This run uses the IHP SG13G2 PDK with a modified .lib file. The gates' delay, capacitance and power values were changed, so the results differ from those of the original IHP SG13G2. The other PDK files (.lef, .gds, wire RC) are unchanged.

==> config.mk <==
export PLATFORM = ihp-sg13g2
export DESIGN_NAME = vc_ingress_shaper
export DESIGN_NICKNAME = d
export VERILOG_FILES = /design/src/rtl/vc_ingress_shaper.sv
export SDC_FILE = /design/constraint.sdc
export NUM_CORES = 1
export LEC_CHECK = 0
export BUFFER_PORTS_ARGS = -buffer_cell sg13g2_buf_2
export CAP_MARGIN = 20
export CORE_AREA = 25 25 166 197
export CTS_CLUSTER_DIAMETER = 80
export DETAILED_ROUTE_END_ITERATION = 8
export DIE_AREA = 0 0 191 222
export GPL_TIMING_DRIVEN = 0
export HOLD_SLACK_MARGIN = 0.06
export LIB_FILES = /design/modified/sg13g2_stdcell_typ_1p20V_25C.lib
export PLACE_DENSITY = 0.71
export SYNTH_ARGS = -nofsm -noshare
export SYNTH_HDL_FRONTEND = slang
export SYNTH_SLANG_ARGS = --single-unit
==> constraint.sdc <==
create_clock -name clk -period 1.21 [get_ports clk]
set_input_delay 0.242 -clock clk [delete_from_list [all_inputs] [get_ports clk]]
set_output_delay 0.242 -clock clk [all_outputs]
set_load 0.01 [all_outputs]
==> src/rtl/vc_ingress_shaper.sv <==
// Per-VC holding buffers with a pause/resume/error FSM per VC and a
// round-robin issue stage feeding the QoS demux.
module vc_ingress_shaper #(
    parameter int QUEUE_QUANTITY = 4,
    parameter int BUF_WIDTH      = 3,
    parameter int HOLD_DEPTH     = 2,
    parameter int DROP_CNT_BITS  = 8
) (
    input  logic                                    clk,
    input  logic                                    rst,
    input  logic                                    enb,
    input  logic                                    in_valid,
    input  logic [BUF_WIDTH:0]                      in_data,
    input  logic [$clog2(QUEUE_QUANTITY)-1:0]       in_vc,
    output logic                                    in_ready,
    input  logic [QUEUE_QUANTITY-1:0]               pausa,
    input  logic [QUEUE_QUANTITY-1:0]               continuar,
    input  logic [QUEUE_QUANTITY-1:0]               error_full,
    output logic                                    wr_valid,
    output logic [$clog2(QUEUE_QUANTITY)-1:0]       vc_id,
    output logic [BUF_WIDTH:0]                      data_word,
    output logic [QUEUE_QUANTITY*DROP_CNT_BITS-1:0] drop_count
);

    localparam int VW = $clog2(QUEUE_QUANTITY);
    localparam int DW = BUF_WIDTH + 1;
    localparam int PW = $clog2(HOLD_DEPTH);
    localparam int CW = PW + 1;
    localparam logic [CW-1:0] FULL = CW'(HOLD_DEPTH);
    localparam logic [DROP_CNT_BITS-1:0] DMAX = '1;

    typedef enum logic [1:0] {RUN, PAUSED, ERROR} state_t;

    state_t                   state_q [QUEUE_QUANTITY];
    state_t                   state_d [QUEUE_QUANTITY];
    logic [DW-1:0]            mem     [QUEUE_QUANTITY][HOLD_DEPTH];
    logic [PW-1:0]            rd      [QUEUE_QUANTITY];
    logic [PW-1:0]            wr      [QUEUE_QUANTITY];
    logic [CW-1:0]            cnt     [QUEUE_QUANTITY];
    logic [DROP_CNT_BITS-1:0] drop    [QUEUE_QUANTITY];

    logic [QUEUE_QUANTITY-1:0] flush;
    logic [QUEUE_QUANTITY-1:0] eligible;
    logic [QUEUE_QUANTITY-1:0] push;
    logic [QUEUE_QUANTITY-1:0] pop;
    logic [VW-1:0]             last_grant;
    logic [VW-1:0]             grant;
    logic [VW-1:0]             idx;
    logic                      grant_valid;
    logic                      accept;
    logic                      discard;
    logic                      store;

    assign in_ready = enb && !rst &&
                      (state_q[in_vc] == ERROR || cnt[in_vc] < FULL);
    assign accept   = in_valid && in_ready;
    // Words aimed at a VC in (or entering) ERROR are counted, never stored.
    assign discard  = accept &&
                      (state_q[in_vc] == ERROR || error_full[in_vc]);
    assign store    = accept && !discard;

    always_comb begin
        for (int v = 0; v < QUEUE_QUANTITY; v++) begin
            state_d[v] = state_q[v];
            flush[v]   = 1'b0;
            if (error_full[v]) begin
                state_d[v] = ERROR;
                flush[v]   = 1'b1;
            end else if (pausa[v]) begin
                if (state_q[v] == RUN) state_d[v] = PAUSED;
            end else if (continuar[v]) begin
                state_d[v] = RUN;
            end
            eligible[v] = (state_q[v] == RUN) && !pausa[v] &&
                          !error_full[v] && (cnt[v] != '0);
        end
    end

    // Round-robin search starting one past the last granted VC.
    always_comb begin
        grant_valid = 1'b0;
        grant       = '0;
        idx         = '0;
        for (int i = 1; i <= QUEUE_QUANTITY; i++) begin
            idx = last_grant + VW'(i);
            if (!grant_valid && eligible[idx]) begin
                grant_valid = 1'b1;
                grant       = idx;
            end
        end
    end

    always_comb begin
        for (int v = 0; v < QUEUE_QUANTITY; v++) begin
            push[v] = store && (in_vc == VW'(v));
            pop[v]  = grant_valid && (grant == VW'(v));
        end
    end

    always_ff @(posedge clk) begin
        if (store) mem[in_vc][wr[in_vc]] <= in_data;
    end

    always_ff @(posedge clk) begin
        if (rst) begin
            for (int v = 0; v < QUEUE_QUANTITY; v++) begin
                state_q[v] <= RUN;
                rd[v]      <= '0;
                wr[v]      <= '0;
                cnt[v]     <= '0;
                drop[v]    <= '0;
            end
            last_grant <= VW'(QUEUE_QUANTITY - 1);
            wr_valid   <= 1'b0;
            vc_id      <= '0;
            data_word  <= '0;
        end else if (enb) begin
            wr_valid <= grant_valid;
            if (grant_valid) begin
                vc_id      <= grant;
                data_word  <= mem[grant][rd[grant]];
                last_grant <= grant;
            end
            if (discard && drop[in_vc] != DMAX)
                drop[in_vc] <= drop[in_vc] + 1'b1;
            for (int v = 0; v < QUEUE_QUANTITY; v++) begin
                state_q[v] <= state_d[v];
                if (flush[v]) begin
                    cnt[v] <= '0;
                    rd[v]  <= wr[v];
                end else begin
                    if (push[v]) wr[v] <= wr[v] + 1'b1;
                    if (pop[v])  rd[v] <= rd[v] + 1'b1;
                    cnt[v] <= cnt[v] + CW'(push[v]) - CW'(pop[v]);
                end
            end
        end else begin
            wr_valid <= 1'b0;
        end
    end

    for (genvar v = 0; v < QUEUE_QUANTITY; v++) begin : g_drop
        assign drop_count[v*DROP_CNT_BITS +: DROP_CNT_BITS] = drop[v];
    end

endmodule

==> ihp-sg13g2_excerpts/config.mk <==
# Some lines of ihp-sg13g2/config.mk
# The design's config.mk overrides what is set with ?=.
export DONT_USE_CELLS += \
sg13g2_lgcp_1 \
sg13g2_sighold \
sg13g2_slgcp_1 \
sg13g2_dfrbp_2
export IO_PLACER_V ?= Metal2
export IO_PLACER_H ?= Metal3
export CORE_MARGIN ?= 17.5
export PLACE_DENSITY ?= 0.65
export MIN_ROUTING_LAYER    ?= Metal2
export MAX_ROUTING_LAYER    ?= Metal5
==> ihp-sg13g2_excerpts/tech.lef <==
# Some lines of ihp-sg13g2/lef/sg13g2_tech.lef
LAYER Metal2
  TYPE ROUTING ;
  DIRECTION VERTICAL ;
  PITCH 0.48 ;
  WIDTH 0.20 ;
END Metal2
LAYER Metal3
  TYPE ROUTING ;
  DIRECTION HORIZONTAL ;
  PITCH 0.42 ;
  WIDTH 0.20 ;
END Metal3
LAYER Metal4
  TYPE ROUTING ;
  DIRECTION VERTICAL ;
  PITCH 0.48 ;
  WIDTH 0.20 ;
END Metal4
LAYER Metal5
  TYPE ROUTING ;
  DIRECTION HORIZONTAL ;
  PITCH 0.42 ;
  WIDTH 0.20 ;
END Metal5
# Some lines of ihp-sg13g2/lef/sg13g2_stdcell.lef
SITE CoreSite
  CLASS CORE ;
  SIZE 0.48 BY 3.78 ;
END CoreSite
==> ihp-sg13g2_excerpts/setRC.tcl <==
# Some lines of ihp-sg13g2/setRC.tcl
# Resistance in kohm and capacitance in pF, per um of wire. Final timing uses extracted values instead.
set_layer_rc -layer Metal2 -resistance 2.53519E-03 -capacitance 1.69121E-04
set_layer_rc -layer Metal3 -resistance 1.54329E-03 -capacitance 1.82832E-04
set_layer_rc -layer Metal4 -resistance 6.31424E-04 -capacitance 1.66454E-04
set_layer_rc -layer Metal5 -resistance 6.84051E-04 -capacitance 8.57431E-05
set_wire_rc -signal -resistance 2.07259E-03 -capacitance 1.73072E-04
set_wire_rc -clock -resistance 2.48603E-03 -capacitance 1.44812E-04
==> ihp-sg13g2_excerpts/modified/cells.lib <==
/* modified .lib (not the original values) */
/* Excerpt of the modified library that the flow read. Cells: for some kinds of gate, the type with
   the most instances after synthesis of the first run. It also covers part of the worst setup path
   after layout of the first run. Delay tables are given for some arcs of that path, cut to the rows
   and columns near its slews and loads. Of an arc's conditions, only those that set its delay on
   the path are kept. Further tables are examples, with their first few index points only.
   Everything else is left out. */
/* /design/modified/sg13g2_stdcell_typ_1p20V_25C.lib (modified) */
library (sg13g2_stdcell_typ_1p20V_25C) {
  delay_model : table_lookup;
  capacitive_load_unit (1,pf);
  leakage_power_unit : "1pW";
  time_unit : "1ns";
  voltage_unit : "1V";
  nom_voltage : 1.2;
  power_lut_template (POWER_7x7ds1) {
    variable_1 : input_transition_time;
    variable_2 : total_output_net_capacitance;
  }
  lu_table_template (TIMING_DELAY_7x7ds1) {
    variable_1 : input_net_transition;
    variable_2 : total_output_net_capacitance;
  }
  power_lut_template (passive_POWER_7x1ds1) {
    variable_1 : input_transition_time;
  }
  cell (sg13g2_a221oi_1) {
    area : 14.5152;
    pin (Y) {
      direction : "output";
      function : "!((A1*A2)+(B1*B2)+C1)";
      max_capacitance : 0.3;
      timing () {
        related_pin : "B2";
        timing_sense : negative_unate;
        timing_type : combinational;
        when : "(A1 * !A2 * B1 * !C1)";
        cell_fall (TIMING_DELAY_7x7ds1) {
          index_1 ("0.0186, 0.0966");
          index_2 ("0.001, 0.0234");
          values ( \
            "0.0379139, 0.109863", \
            "0.0608052, 0.138411" \
          );
        }
      }
    }
    pin (A1) {
      direction : "input";
      capacitance : 0.00299622;
    }
    pin (A2) {
      direction : "input";
      capacitance : 0.00303249;
    }
    pin (B1) {
      direction : "input";
      capacitance : 0.00295378;
    }
    pin (B2) {
      direction : "input";
      capacitance : 0.0030508;
    }
    pin (C1) {
      direction : "input";
      capacitance : 0.00288446;
    }
  }
  cell (sg13g2_a22oi_1) {
    area : 10.8486;
    cell_leakage_power : 184.69;
    pin (Y) {
      direction : "output";
      function : "!((A1*A2)+(B1*B2))";
      max_capacitance : 0.3;
    }
    pin (A1) {
      direction : "input";
      capacitance : 0.00313465;
    }
    pin (A2) {
      direction : "input";
      capacitance : 0.00312665;
    }
    pin (B1) {
      direction : "input";
      capacitance : 0.00306825;
    }
    pin (B2) {
      direction : "input";
      capacitance : 0.00304554;
    }
  }
  cell (sg13g2_and2_1) {
    area : 9.072;
    cell_leakage_power : 227.056;
    pin (X) {
      direction : "output";
      function : "(A*B)";
      max_capacitance : 0.3;
      timing () {
        related_pin : "A";
        timing_sense : positive_unate;
        timing_type : combinational;
        cell_rise (TIMING_DELAY_7x7ds1) {
          index_1 ("0.0186, 0.0966, 0.174");
          index_2 ("0.001, 0.0234, 0.039");
          values ( \
            "0.0510491, 0.104013, 0.137664", \
            "0.0758351, 0.129549, 0.163141", \
            "0.0921005, 0.14645, 0.180217" \
          );
        }
      }
    }
    pin (A) {
      direction : "input";
      capacitance : 0.00239001;
    }
    pin (B) {
      direction : "input";
      capacitance : 0.00238395;
    }
  }
  cell (sg13g2_buf_1) {
    area : 7.2576;
    cell_leakage_power : 251.523;
    pin (X) {
      direction : "output";
      function : "A";
      max_capacitance : 0.3;
    }
    pin (A) {
      direction : "input";
      capacitance : 0.00307821;
    }
  }
  cell (sg13g2_buf_4) {
    area : 14.5152;
    pin (X) {
      direction : "output";
      function : "A";
      max_capacitance : 1.2;
      timing () {
        related_pin : "A";
        timing_sense : positive_unate;
        timing_type : combinational;
        cell_rise (TIMING_DELAY_7x7ds1) {
          index_1 ("0.0186, 0.0966");
          index_2 ("0.001, 0.0936, 0.156");
          values ( \
            "0.0503125, 0.103995, 0.135251", \
            "0.079919, 0.134441, 0.165534" \
          );
        }
      }
    }
    pin (A) {
      direction : "input";
      capacitance : 0.00503492;
    }
  }
  cell (sg13g2_dfrbpq_1) {
    area : 48.9888;
    cell_leakage_power : 668.776;
    pin (Q) {
      direction : "output";
      function : "IQ";
      max_capacitance : 0.3;
      timing () {
        related_pin : "CLK";
        timing_sense : non_unate;
        timing_type : rising_edge;
        cell_fall (TIMING_DELAY_7x7ds1) {
          index_1 ("0.0186, 0.0966");
          index_2 ("0.001, 0.0234");
          values ( \
            "0.0817711, 0.110833", \
            "0.101704, 0.130832" \
          );
        }
      }
    }
    pin (CLK) {
      direction : "input";
      capacitance : 0.00351749;
      internal_power () {
        rise_power (passive_POWER_7x1ds1) {
          index_1 ("0.0186, 0.0966, 0.174");
          values ( \
            "0.0149132, 0.0143917, 0.0144273" \
          );
        }
      }
    }
    pin (D) {
      direction : "input";
      capacitance : 0.00180292;
    }
    pin (RESET_B) {
      direction : "input";
      capacitance : 0.00646006;
    }
    ff (IQ,IQN) {
      clear : "RESET_B'";
      clocked_on : "CLK";
      next_state : "D";
    }
  }
  cell (sg13g2_inv_1) {
    area : 5.4432;
    cell_leakage_power : 112.146;
    pin (Y) {
      direction : "output";
      function : "!(A)";
      max_capacitance : 0.3;
      timing () {
        related_pin : "A";
        timing_sense : negative_unate;
        timing_type : combinational;
        cell_rise (TIMING_DELAY_7x7ds1) {
          index_1 ("0.0186, 0.0966, 0.174");
          index_2 ("0.001, 0.0234, 0.039");
          values ( \
            "0.0131614, 0.054334, 0.0820077", \
            "0.0254934, 0.0815226, 0.110299", \
            "0.031654, 0.103059, 0.135192" \
          );
        }
      }
    }
    pin (A) {
      direction : "input";
      capacitance : 0.00344094;
    }
  }
  cell (sg13g2_mux2_1) {
    area : 18.144;
    cell_leakage_power : 335.021;
    pin (X) {
      direction : "output";
      function : "(!S*A0)+(S*A1)";
      max_capacitance : 0.3;
      internal_power () {
        related_pin : "S";
        rise_power (POWER_7x7ds1) {
          index_1 ("0.0186, 0.0966, 0.174");
          index_2 ("0.001, 0.0234, 0.039");
          values ( \
            "0.00980291, 0.010214, 0.0102437", \
            "0.00970426, 0.0100945, 0.0101575", \
            "0.00967057, 0.00998431, 0.0100508" \
          );
        }
      }
    }
    pin (A0) {
      direction : "input";
      capacitance : 0.00308641;
    }
    pin (A1) {
      direction : "input";
      capacitance : 0.00320192;
    }
    pin (S) {
      direction : "input";
      capacitance : 0.00560584;
    }
  }
  cell (sg13g2_mux4_1) {
    area : 38.1024;
    pin (X) {
      direction : "output";
      function : "(A0*(!S0*!S1))+(A1*(S0*!S1))+(A2*(!S0*S1))+(A3*(S0*S1))";
      max_capacitance : 0.3;
      timing () {
        related_pin : "S0";
        timing_sense : negative_unate;
        timing_type : combinational;
        when : "(A2 * !A3 * S1)";
        cell_fall (TIMING_DELAY_7x7ds1) {
          index_1 ("0.0186, 0.0966");
          index_2 ("0.001, 0.0234, 0.039");
          values ( \
            "0.144178, 0.204076, 0.233844", \
            "0.173477, 0.233271, 0.263118" \
          );
        }
      }
    }
    pin (A0) {
      direction : "input";
      capacitance : 0.00308846;
    }
    pin (A1) {
      direction : "input";
      capacitance : 0.00306331;
    }
    pin (A2) {
      direction : "input";
      capacitance : 0.00308697;
    }
    pin (A3) {
      direction : "input";
      capacitance : 0.00315552;
    }
    pin (S0) {
      direction : "input";
      capacitance : 0.00915615;
    }
    pin (S1) {
      direction : "input";
      capacitance : 0.00557004;
    }
  }
  cell (sg13g2_nand2_1) {
    area : 7.2576;
    cell_leakage_power : 186.865;
    pin (Y) {
      direction : "output";
      function : "!(A*B)";
      max_capacitance : 0.3;
      timing () {
        related_pin : "A";
        timing_sense : negative_unate;
        timing_type : combinational;
        cell_rise (TIMING_DELAY_7x7ds1) {
          index_1 ("0.0186, 0.0966, 0.174");
          index_2 ("0.001, 0.0234");
          values ( \
            "0.0134036, 0.0512476", \
            "0.0257863, 0.0764127", \
            "0.0319658, 0.0963517" \
          );
        }
      }
    }
    pin (A) {
      direction : "input";
      capacitance : 0.00401144;
    }
    pin (B) {
      direction : "input";
      capacitance : 0.00413959;
    }
  }
  cell (sg13g2_nor2b_1) {
    area : 9.072;
    cell_leakage_power : 149.797;
    pin (Y) {
      direction : "output";
      function : "!(A+!B_N)";
      max_capacitance : 0.3;
      internal_power () {
        related_pin : "B_N";
        rise_power (POWER_7x7ds1) {
          index_1 ("0.0186, 0.0966, 0.174");
          index_2 ("0.001, 0.0234, 0.039");
          values ( \
            "0.00707266, 0.00734378, 0.00732443", \
            "0.00691116, 0.0072582, 0.00741006", \
            "0.0068571, 0.00717585, 0.00718692" \
          );
        }
      }
    }
    pin (A) {
      direction : "input";
      capacitance : 0.00283578;
    }
    pin (B_N) {
      direction : "input";
      capacitance : 0.00219795;
    }
  }
  cell (sg13g2_nor2b_2) {
    area : 12.7008;
    pin (Y) {
      direction : "output";
      function : "!(A+!B_N)";
      max_capacitance : 0.6;
      timing () {
        related_pin : "B_N";
        timing_sense : positive_unate;
        timing_type : combinational;
        cell_rise (TIMING_DELAY_7x7ds1) {
          index_1 ("0.0966, 0.174");
          index_2 ("0.001, 0.0468, 0.078");
          values ( \
            "0.0722821, 0.156319, 0.21217", \
            "0.0879346, 0.172463, 0.228293" \
          );
        }
      }
    }
    pin (A) {
      direction : "input";
      capacitance : 0.0055015;
    }
    pin (B_N) {
      direction : "input";
      capacitance : 0.00260006;
    }
  }
  cell (sg13g2_o21ai_1) {
    area : 9.072;
    cell_leakage_power : 141.837;
    pin (Y) {
      direction : "output";
      function : "!((A1+A2)*B1)";
      max_capacitance : 0.3;
      timing () {
        related_pin : "A1";
        timing_sense : negative_unate;
        timing_type : combinational;
        cell_rise (TIMING_DELAY_7x7ds1) {
          index_1 ("0.0186, 0.0966");
          index_2 ("0.001, 0.0234");
          values ( \
            "0.0387681, 0.129704", \
            "0.055302, 0.148499" \
          );
        }
      }
    }
    pin (A1) {
      direction : "input";
      capacitance : 0.00445045;
    }
    pin (A2) {
      direction : "input";
      capacitance : 0.00440959;
    }
    pin (B1) {
      direction : "input";
      capacitance : 0.00423671;
    }
  }
  cell (sg13g2_or2_1) {
    area : 9.072;
    cell_leakage_power : 245.875;
    pin (X) {
      direction : "output";
      function : "(A+B)";
      max_capacitance : 0.3;
      timing () {
        related_pin : "A";
        timing_sense : positive_unate;
        timing_type : combinational;
        cell_rise (TIMING_DELAY_7x7ds1) {
          index_1 ("0.0186, 0.0966, 0.174");
          index_2 ("0.001, 0.0234");
          values ( \
            "0.0326927, 0.0709578", \
            "0.0542476, 0.0928162", \
            "0.0681483, 0.107221" \
          );
        }
      }
    }
    pin (A) {
      direction : "input";
      capacitance : 0.00320937;
    }
    pin (B) {
      direction : "input";
      capacitance : 0.00298626;
    }
  }
  cell (sg13g2_tiehi) {
    area : 7.2576;
    cell_leakage_power : 118.455;
    pin (L_HI) {
      direction : "output";
      function : "1";
    }
  }
  cell (sg13g2_xnor2_1) {
    area : 14.5152;
    cell_leakage_power : 407.063;
    pin (Y) {
      direction : "output";
      function : "!(A^B)";
      max_capacitance : 0.3;
      timing () {
        related_pin : "A";
        timing_sense : non_unate;
        timing_type : combinational;
        cell_rise (TIMING_DELAY_7x7ds1) {
          index_1 ("0.0186, 0.0966");
          index_2 ("0.001, 0.0234");
          values ( \
            "0.0446048, 0.15286", \
            "0.067189, 0.179238" \
          );
        }
      }
    }
    pin (A) {
      direction : "input";
      capacitance : 0.00612775;
    }
    pin (B) {
      direction : "input";
      capacitance : 0.00554626;
    }
  }
}
The following results are with the modified .lib, not the original.
# --- Word level (Yosys, flattened, before mapping) ---
# Memory sizes are Yosys's and may differ from the RTL's.
# Index checks and enable logic that the tools add are counted.
word_totals:
  register_bits: 9
  out_inout_bits: 40
  elab_cells: 285
  mem_bits_rw: 88
  inputBits: 22
  mem_count: 6
mem_list:
  columns: ["memory", "depth", "width", "rd", "rd_ports_with_merged_regs", "wr", "line", "text"]
  rows:
  - ["drop", 4, 8, 5, 0, 4, "40", "logic [DROP_CNT_BITS-1:0] drop [QUEUE_QUANTITY];"]
  - ["mem", 4, 8, 1, 0, 1, "36", "logic [DW-1:0] mem [QUEUE_QUANTITY][HOLD_DEPTH];"]
  - ["cnt", 4, 2, 5, 0, 4, "39", "logic [CW-1:0] cnt [QUEUE_QUANTITY];"]
  - ["state_q", 4, 2, 5, 0, 4, "34", "state_t state_q [QUEUE_QUANTITY];"]
  - ["rd", 4, 1, 5, 0, 4, "37", "logic [PW-1:0] rd [QUEUE_QUANTITY];"]
  - ["wr", 4, 1, 5, 0, 4, "38", "logic [PW-1:0] wr [QUEUE_QUANTITY];"]
op_classes:
  eq_ne: 8
  add_sub_neg: 20
  n_mux: 153
  n_lt_le_gt_ge: 9
  reduce_logical: 58
  bitwise: 27
op_table:
  columns: ["op", "count"]
  rows:
  - ["2-to-1 mux 1 bit", 108]
  - ["2-to-1 mux 2 bit", 33]
  - ["logical AND 1 bit", 30]
  - ["bitwise OR 1 bit", 24]
  - ["2-to-1 mux 4 bit", 4]
  - ["2-to-1 mux 8 bit", 2]
  - ["less-than comparator 2 x 3 -> 1 bit (second input constant)", 5]
  - ["logical NOT 1 bit", 13]
  - ["logical NOT 2 bit", 6]
  - ["binary-select mux 1 bit (select 2 bit)", 5]
  - ["equality test 2 bit (second input constant)", 5]
  - ["adder 1 bit (second input constant)", 8]
  - ["adder 2 x 1 -> 2 bit", 4]
  - ["adder 8 x 1 -> 8 bit (second input constant)", 1]
  - ["!= test 8 bit (second input constant)", 1]
  - ["nonzero test 2 bit", 4]
  - ["OR reduction 8 bit", 1]
  - ["subtractor 2 x 1 -> 2 bit", 4]
  - ["adder 2 bit (second input constant)", 2]
  - ["demux 4 bit (select 1 bit)", 1]
  - ["equality test 2 x 1 -> 1 bit (second input constant)", 2]
  - ["greater-or-equal comparator 2 bit (second input constant)", 2]
  - ["NOT 1 -> 2 bit", 2]
  - ["adder 2 x 1 -> 2 bit (second input constant)", 1]
  - ["other kinds (6)", 7]

# --- Longest topological paths before layout ---
# Gate-level depths: netlist of the first run.
logic_depth:
  ltp_word: 24
  mapped_depth: 10
  ltp_nobuf: 8

# --- Worst setup path before layout of the first run ---
# OpenSTA, ideal clock, no wires.
synth_path:
  kind: "input to register"
  startpoint: "input in_vc[1]"
  endpoint: "memory drop[3][6]"
  path_buffers: 2
  path_slack_ns: 0.030
  arrival_time_ns: 1.118
  t_required_ns: 1.149
  setup_time_ns: 0.061
  cell_stages: 10
  path_cell_list: "buf_16 > mux4_1 > and2_2 > and3_1 > and2_2 > and3_2 > a21o_2 > buf_8 > nand2b_2 > mux2_1"
synth_rtl:
  columns: ["item", "line", "text"]
  rows:
  - ["from (decl)", "14", "input logic [$clog2(QUEUE_QUANTITY)-1:0] in_vc,"]
  - ["to (decl)", "40", null]

# --- Use of the excerpt's cells after synthesis of the first run ---
synth_cells_by_type:
  columns: ["cell", "count", "total_area_um2"]
  rows:
  - ["dfrbpq_1", 97, 4751.9]
  - ["mux2_1", 63, 1143.1]
  - ["nor2b_1", 40, 362.9]
  - ["nand2_1", 34, 246.8]
  - ["o21ai_1", 26, 235.9]
  - ["inv_1", 23, 125.2]
  - ["mux4_1", 20, 762.0]
  - ["a22oi_1", 14, 151.9]
  - ["buf_1", 11, 79.8]
  - ["xnor2_1", 9, 130.6]
  - ["or2_1", 9, 81.6]
  - ["a221oi_1", 8, 116.1]
  - ["buf_4", 4, 58.1]
  - ["and2_1", 4, 36.3]
  - ["nor2b_2", 1, 12.7]
  - ["tiehi", 1, 7.3]
  - ["types not in the excerpt (21)", 101, 1074.1]
  - ["all cells", 465, 9376.3]

# --- Worst setup path after layout of the first run, arc by arc ---
# Extracted parasitics: loads include the wires, and delays are computed at the effective capacitance, not at the whole load.
layout_path_start:
  kind: "register to register"
  launch_clock_arrival_ns: 0.2349
layout_path_arcs:
  columns: ["cell", "pins", "edge_in_out", "input_wire_delay_ns", "input_transition_ns", "load_cap_pF", "cell_delay_ns"]
  rows:
  - ["dfrbpq_1", "CLK->Q", "rise->fall", 0.0000, 0.0215, 0.0206, 0.1078]
  - ["nor4_1", "C->Y", "fall->rise", 0.0002, 0.0376, 0.0104, 0.1340]
  - ["nor2b_2", "B_N->Y", "rise->rise", 0.0001, 0.1400, 0.0248, 0.1248]
  - ["a221oi_1", "A2->Y", "rise->fall", 0.0003, 0.0726, 0.0059, 0.0766]
  - ["o21ai_1", "A1->Y", "fall->rise", 0.0001, 0.0666, 0.0057, 0.0684]
  - ["buf_4", "A->X", "rise->rise", 0.0000, 0.0552, 0.0558, 0.0959]
  - ["buf_4", "A->X", "rise->rise", 0.0001, 0.0502, 0.0221, 0.0745]
  - ["buf_4", "A->X", "rise->rise", 0.0002, 0.0276, 0.0859, 0.1012]
  - ["mux4_1", "S0->X", "rise->fall", 0.0032, 0.0717, 0.0064, 0.1784]
  - ["a21oi_1", "A2->Y", "fall->rise", 0.0001, 0.0349, 0.0041, 0.0601]
  - ["a221oi_1", "B2->Y", "rise->fall", 0.0000, 0.0525, 0.0026, 0.0533]
layout_path_end:
  arrival_time_ns: 1.3142
  t_required_ns: 1.3820
  path_slack_ns: 0.0678

The following results are with the modified .lib, not the original.
==> reports/metrics.cfg, run 1 <==
[run_status]
status=finished with violations
violations=fanout limit

[sta]
setup_ws_ns=0.06784
setup_viol=0
maxSlewHeadroom_pct=91.36
finClkSkew_ns=0.01795
maxSlewViolCount=0
max_freq_ghz=0.8755
worstMarginPinSlew_ns=0.2165
rsz0062_at_grt=false
hold_violations=0
period_minus_slack_ns=1.142
drv_fanout=1
period_share_pct=94.39

[cts]
path_clk_slew_ns=0.02
numCtsBuffers=17
clk_latency_ns=0.24
cts_root_buffer=buf_8
ctsHoldBuffers=0
ctsHtreeMaxLevel=4
cts_buffer_depth=2
cts.sinks=97
cts_tree=done

[floorplanning]
fp.dieW_um=191
fp-row-count=45
io_pins=62
die_h_um=222
dieArea_sq_um=42400
coreArea_sq_um=23840
taps=0
start_util_pct=39.33

[min_path]
hold-path-endpoint=state_q[1][0]
min_from=pausa[1]
hold_class=in2reg
hold_depth=3

[critical_path]
setup.worst_path.class=reg2reg
rr_worst_depth=10
cp.arrival_ns=1.31
rrSetupSlack_ns=0.07
end_kind=flop
critPathRequiredTime_ns=1.38
path_max_fanout=8
start_kind=flop
r2r_end=data_word[3]
reg2reg_from=state_q[1][0]

[synth]
synth.distinct_cells=37
synthCells=465
syn_area_per_cell_sq_um=20.17
ys.flop_type=dfrbpq_1
synth.area.top_cells=dfrbpq_1, mux2_1, mux4_1
ys_warn_count=1
yosys.area.top_type=dfrbpq_1
synth-seq-cells=97
yosysTopAreaCellShare_pct=50.68
ys_seq_area_share_pct=50.68
netlist_area_sq_um=9377

[drt]
first_pass_iters=4
via_count=3892
metal2_length_mm=10.73
drtIter0Drc=177
wl_metal4_um=670
dr_wl_metal3_mm=7.445
ant_nets=0
wl_per_cell_um=28.17
drc=0
vias_per_cell=5.818
drt-total-wl_mm=18.85

[placed_design]
port_buffers=58
place_area_sq_um=10710
numPlacedInstances=634
place.gp.congestion=0.5074
dp_slack_ns=-0.3176
hpwl_mm=14.55

[power_and_ir_drop]
power_frac_seq_pct=56.8
intPower_w=0.009372
ir_worst_vdd_mv=12.65
p_switching_w=0.001526
pwr-share-clk_pct=38.8
pwr-share-comb_pct=4.4
p_per_area_nw_per_um2=934.9
swShare_pct=14.00
leakage_nw=1651

[final_layout]
fin_cells=669
areaGrowthSynthToFinish_pct=24.32
fillers=1344
drive_above_1_share_pct=17.94
final_nets=678
stdcell_area_sq_um=11660
diodes=0

[grt]
antenna_found_initial=0
grt_pass1_wl_mm=28.64
globalRouteOverflowTotal=0
grt.total_usage_pct=6.091
grt_pass1_vias=4088
grt_start_max_net_pins=17

[run]
max_cap_viol_count=0

==> logic make-up after synthesis <==
family	Yosys count	synth area share (%)
buf+inv	45	4.025
flops	97	50.68
other cells	1	0.07740
xor+xnor	14	2.167
simple gates	156	14.94
mux	83	20.32
compound gates	69	7.793
==> final cells by class <==
class / count / area, sq um / share of cell area, %
inverters: 23 / 125.2 / 1.074
multi-input cells: 322 / 4258 / 36.53
flip-flops and latches: 97 / 4752 / 40.76
tie cells: 97 / 704.0 / 6.039
plain buffers: 22 / 252.2 / 2.163
repair buffers: 76 / 680.4 / 5.837
clock buffers: 32 / 885.4 / 7.595
==> Yosys cell counts (2+ instances only) <==
cell,number
a21oi_1,12
xor2_1,5
nor3_1,3
buf_1,11
a22oi_1,14
o21ai_1,26
and2_1,4
nor2b_1,40
mux4_1,20
inv_1,23
nand2b_1,19
mux2_1,63
and2_2,2
nor4_1,4
nand3_1,2
a21o_1,7
buf_2,5
or2_1,9
nand3b_1,10
nand2_2,3
dfrbpq_1,97
xnor2_1,9
nand2_1,34
buf_4,4
a221oi_1,8
nor2_1,20
==> what timing repair did <==
action                     CTS  global route
setup buffers                0             3
setup endpoints to repair   17             8
pin swaps                    0             3
gates resized for setup      8             2
==> power by group through the flow <==
stage / registers (W) / clock network, W / logic (W)
4_1_cts: 0.00619 / 0.00428 / 0.000481
3_5_place_dp: 0.00622 / 0 / 0.000474
3_3_place_gp: 0.00622 / 0 / 0.000451
5_1_grt: 0.00620 / 0.00440 / 0.000529
2_1_floorplan: 0.00620 / 0 / 0.000351
6_report: 0.00619 / 0.00423 / 0.000485
==> routing by layer <==
metal | part of all wire, % | global-route usage (%)
Metal4 | 3.6 | 0.3086
Metal2 | 57 | 16.43
Metal3 | 40 | 8.589
Metal5 | 0 | 0
==> sequential cells by signal, indices dropped and copies added, names as in the netlist, 2 cells and up <==
signal      cells
data_word       4
mem            32
drop           32
cnt             8
vc_id           2
wr              4
rd              4
last_grant      2
state_q         8
==> worst max-delay path by stage <==
stage | startpoint | to | cells past startpoint
finish | state_q[1][0] | data_word[3] | 10
floorplan | in_vc[1] | drop[3][6] | 10
global route | enb | mem[3][3] | 9
detailed placement | error_full[3] | data_word[2] | 11
CTS | drop[3][0] | drop[3][5] | 9
global placement | error_full[1] | data_word[3] | 10
==> critical path, cell delays in order (launching register included) <==
cell,delay (ns)
dfrbpq_1,0.11
nor4_1,0.13
nor2b_2,0.12
a221oi_1,0.08
o21ai_1,0.07
buf_4,0.10
buf_4,0.07
buf_4,0.10
mux4_1,0.18
a21oi_1,0.06
a221oi_1,0.05
==> placed cells by master (no fill, tap or decap), types with 2 or more instances in the layout <==
cell	instances
dfrbpq_1	97
tiehi	97
buf_2	79
mux2_1	63
nor2b_1	39
nand2_1	34
o21ai_1	26
buf_1	25
inv_1	23
mux4_1	20
nand2b_1	19
nor2_1	19
buf_16	17
a22oi_1	14
a21oi_1	12
nand3b_1	10
or2_1	9
xnor2_1	9
a221oi_1	8
buf_4	7
a21o_1	7
xor2_1	5
and2_1	4
nor4_1	3
nor3_1	3
nand2_2	3
nor4_2	2
nand3_1	2
nor2b_2	2
and2_2	2
buf_8	2
nor2_2	2
==> through the flow <==
step | hold WS (ns) | util [%] | power (W) | TNS, ns
2_1_floorplan | 0.1502 | - | 0.006555 | 0
3_3_place_gp | 0.1554 | 44.46 | 0.006669 | -5.735
3_5_place_dp | 0.1586 | 44.92 | 0.006697 | -14.94
4_1_cts | 0.1342 | 48.74 | 0.01095 | 0
5_1_grt | 0.1440 | 48.90 | 0.01113 | 0
6_report | 0.1604 | 48.90 | 0.01090 | 0
Power figures use the tool's default switching activity.
==> run 2: changes to the inputs <==
--- a/config.mk
+++ b/config.mk
@@ -7,10 +7,10 @@
 export LEC_CHECK = 0
 export BUFFER_PORTS_ARGS = -buffer_cell sg13g2_buf_2
 export CAP_MARGIN = 20
-export CORE_AREA = 25 25 166 197
+export CORE_AREA = 25 25 163 201
 export CTS_CLUSTER_DIAMETER = 80
 export DETAILED_ROUTE_END_ITERATION = 8
-export DIE_AREA = 0 0 191 222
+export DIE_AREA = 0 0 188 226
 export GPL_TIMING_DRIVEN = 0
 export HOLD_SLACK_MARGIN = 0.06
 export LIB_FILES = /design/modified/sg13g2_stdcell_typ_1p20V_25C.lib
The following results are with the modified .lib, not the original.
==> reports/metrics.cfg, run 2 (synthesis results as in run 1) <==
[min_path]
min_from=vc_id[0]
hold_depth=2
hold_class=reg2reg
hold-path-endpoint=vc_id[0]

[final_layout]
diodes=0
areaGrowthSynthToFinish_pct=25.15
fin_cells=676
fillers=1341
layout_common_cells=dfrbpq_1, tiehi, buf_2
final_nets=685
drive_above_1_share_pct=18.34

[floorplanning]
fp.dieW_um=188
fp-row-count=46
die_h_um=226
dieArea_sq_um=42490
start_util_pct=39.28
coreArea_sq_um=23870
io_pins=62
taps=0

[placed_design]
port_buffers=58
place.gp.congestion=0.5133
numPlacedInstances=634
hpwl_mm=14.81

[sta]
period_minus_slack_ns=1.143
drv_fanout=1
period_share_pct=94.46
finClkSkew_ns=0.005158
hold_violations=0
max_freq_ghz=0.8749
maxSlewViolCount=0
maxSlewHeadroom_pct=90.99
worstMarginPinSlew_ns=0.2259
setup_viol=0
whs_ns=0.1606
rsz0062_at_grt=false

[cts]
cts.sinks=97
cts_root_buffer=buf_8
clk_latency_ns=0.23
cts_buffer_depth=2
cts_tree=done
ctsHoldBuffers=0
ctsHtreeMaxLevel=4
path_clk_slew_ns=0.02
numCtsBuffers=17

[critical_path]
path_max_fanout=8
start_kind=input pin
rrSetupSlack_ns=0.08
r2r_end=data_word[3]
startpoint=in_vc[0]
end_kind=flop
rr_worst_depth=10
setup.worst_path.class=in2reg
cp.arrival_ns=1.31
critPathRequiredTime_ns=1.38
reg2reg_from=state_q[2][0]

[drt]
vias_per_cell=5.768
drc=0
first_pass_iters=4
via_count=3899
drt-total-wl_mm=19.27
drtIter0Drc=179
wl_per_cell_um=28.51
ant_nets=0

[grt]
grt.total_usage_pct=6.194
antenna_found_initial=0
grt_start_max_net_pins=17
grt_pass1_vias=4078
grt_pass1_wl_mm=29.56
globalRouteOverflowTotal=0

[power_and_ir_drop]
pwr-share-clk_pct=38.7
ir_worst_vdd_mv=10.34
p_per_area_nw_per_um2=929.5
finalPower_w=0.01091
swShare_pct=14.06
p_switching_w=0.001533
power_frac_seq_pct=56.7
intPower_w=0.009373
leakage_nw=1642
pwr-share-comb_pct=4.5

[run_status]
violations=fanout limit
status=finished with violations

[run]
max_cap_viol_count=0

==> run 2: worst max-delay path by stage <==
stage	to	cells after the start	slack (ns)
after global placement	mem[0][6]	7	-0.13
final	mem[2][7]	10	0.07
after global routing	drop[3][6]	10	0.004
after floorplan	drop[3][6]	10	0.03
after detailed placement	data_word[2]	11	-0.32
after CTS	mem[3][0]	9	0.003
==> run 2: metrics by stage <==
step / setup TNS (ns) / cell area (sq um) / utilization [%] / worst slack, ns
after global placement: -6.142 / 10600 / 44.41 / -0.1272
after CTS: 0 / 11620 / 48.67 / 0.002537
after global routing: 0 / 11740 / 49.16 / 0.003666
after detailed placement: -15.78 / 10710 / 44.86 / -0.3238
after floorplan: 0 / 10070 / - / 0.03036
final: 0 / 11740 / 49.16 / 0.06699
==> run 2: area by class of cell <==
type	count	area (sq um)	share of cell area, %
inverter	23	125.2	1.067
buffer	22	252.2	2.149
tie	97	704.0	5.999
sequential	97	4752	40.49
clock buffer	32	885.4	7.545
timing repair buffer	83	733.0	6.246
multi-input combinational	322	4284	36.50
==> run 2: power by group through the flow <==
stage | registers [W] | clock network (W) | logic [W]
floorplan | 0.00620 | 0 | 0.000351
global route | 0.00620 | 0.00443 | 0.000537
detailed placement | 0.00623 | 0 | 0.000479
global placement | 0.00622 | 0 | 0.000454
finish | 0.00619 | 0.00423 | 0.000493
CTS | 0.00619 | 0.00430 | 0.000483
==> run 2: routing by layer <==
layer / share of wire (%) / track usage (%) / vias to the layer above / routed length (um)
Metal1: - / - / 2051 / -
Metal2: 55 / 16.98 / 1743 / 10610
Metal3: 39 / 8.743 / 105 / 7574
Metal4: 5.6 / 0 / 0 / 1086
Metal5: 0 / 0 / - / 0
==> run 2: critical path: stages <==
cell	delay [ns]
buf_4	0.09
buf_2	0.07
buf_1	0.16
mux4_1	0.15
nor4_2	0.08
buf_2	0.08
buf_1	0.05
nand2_1	0.04
nor2_1	0.18
mux2_1	0.16
==> run 2: what timing repair did <==
action                                  in CTS  in global routing
endpoints found under the setup margin      19                 38
setup buffers                                1                  9
pin swaps                                    1                  3
gates resized for setup                      6                  7
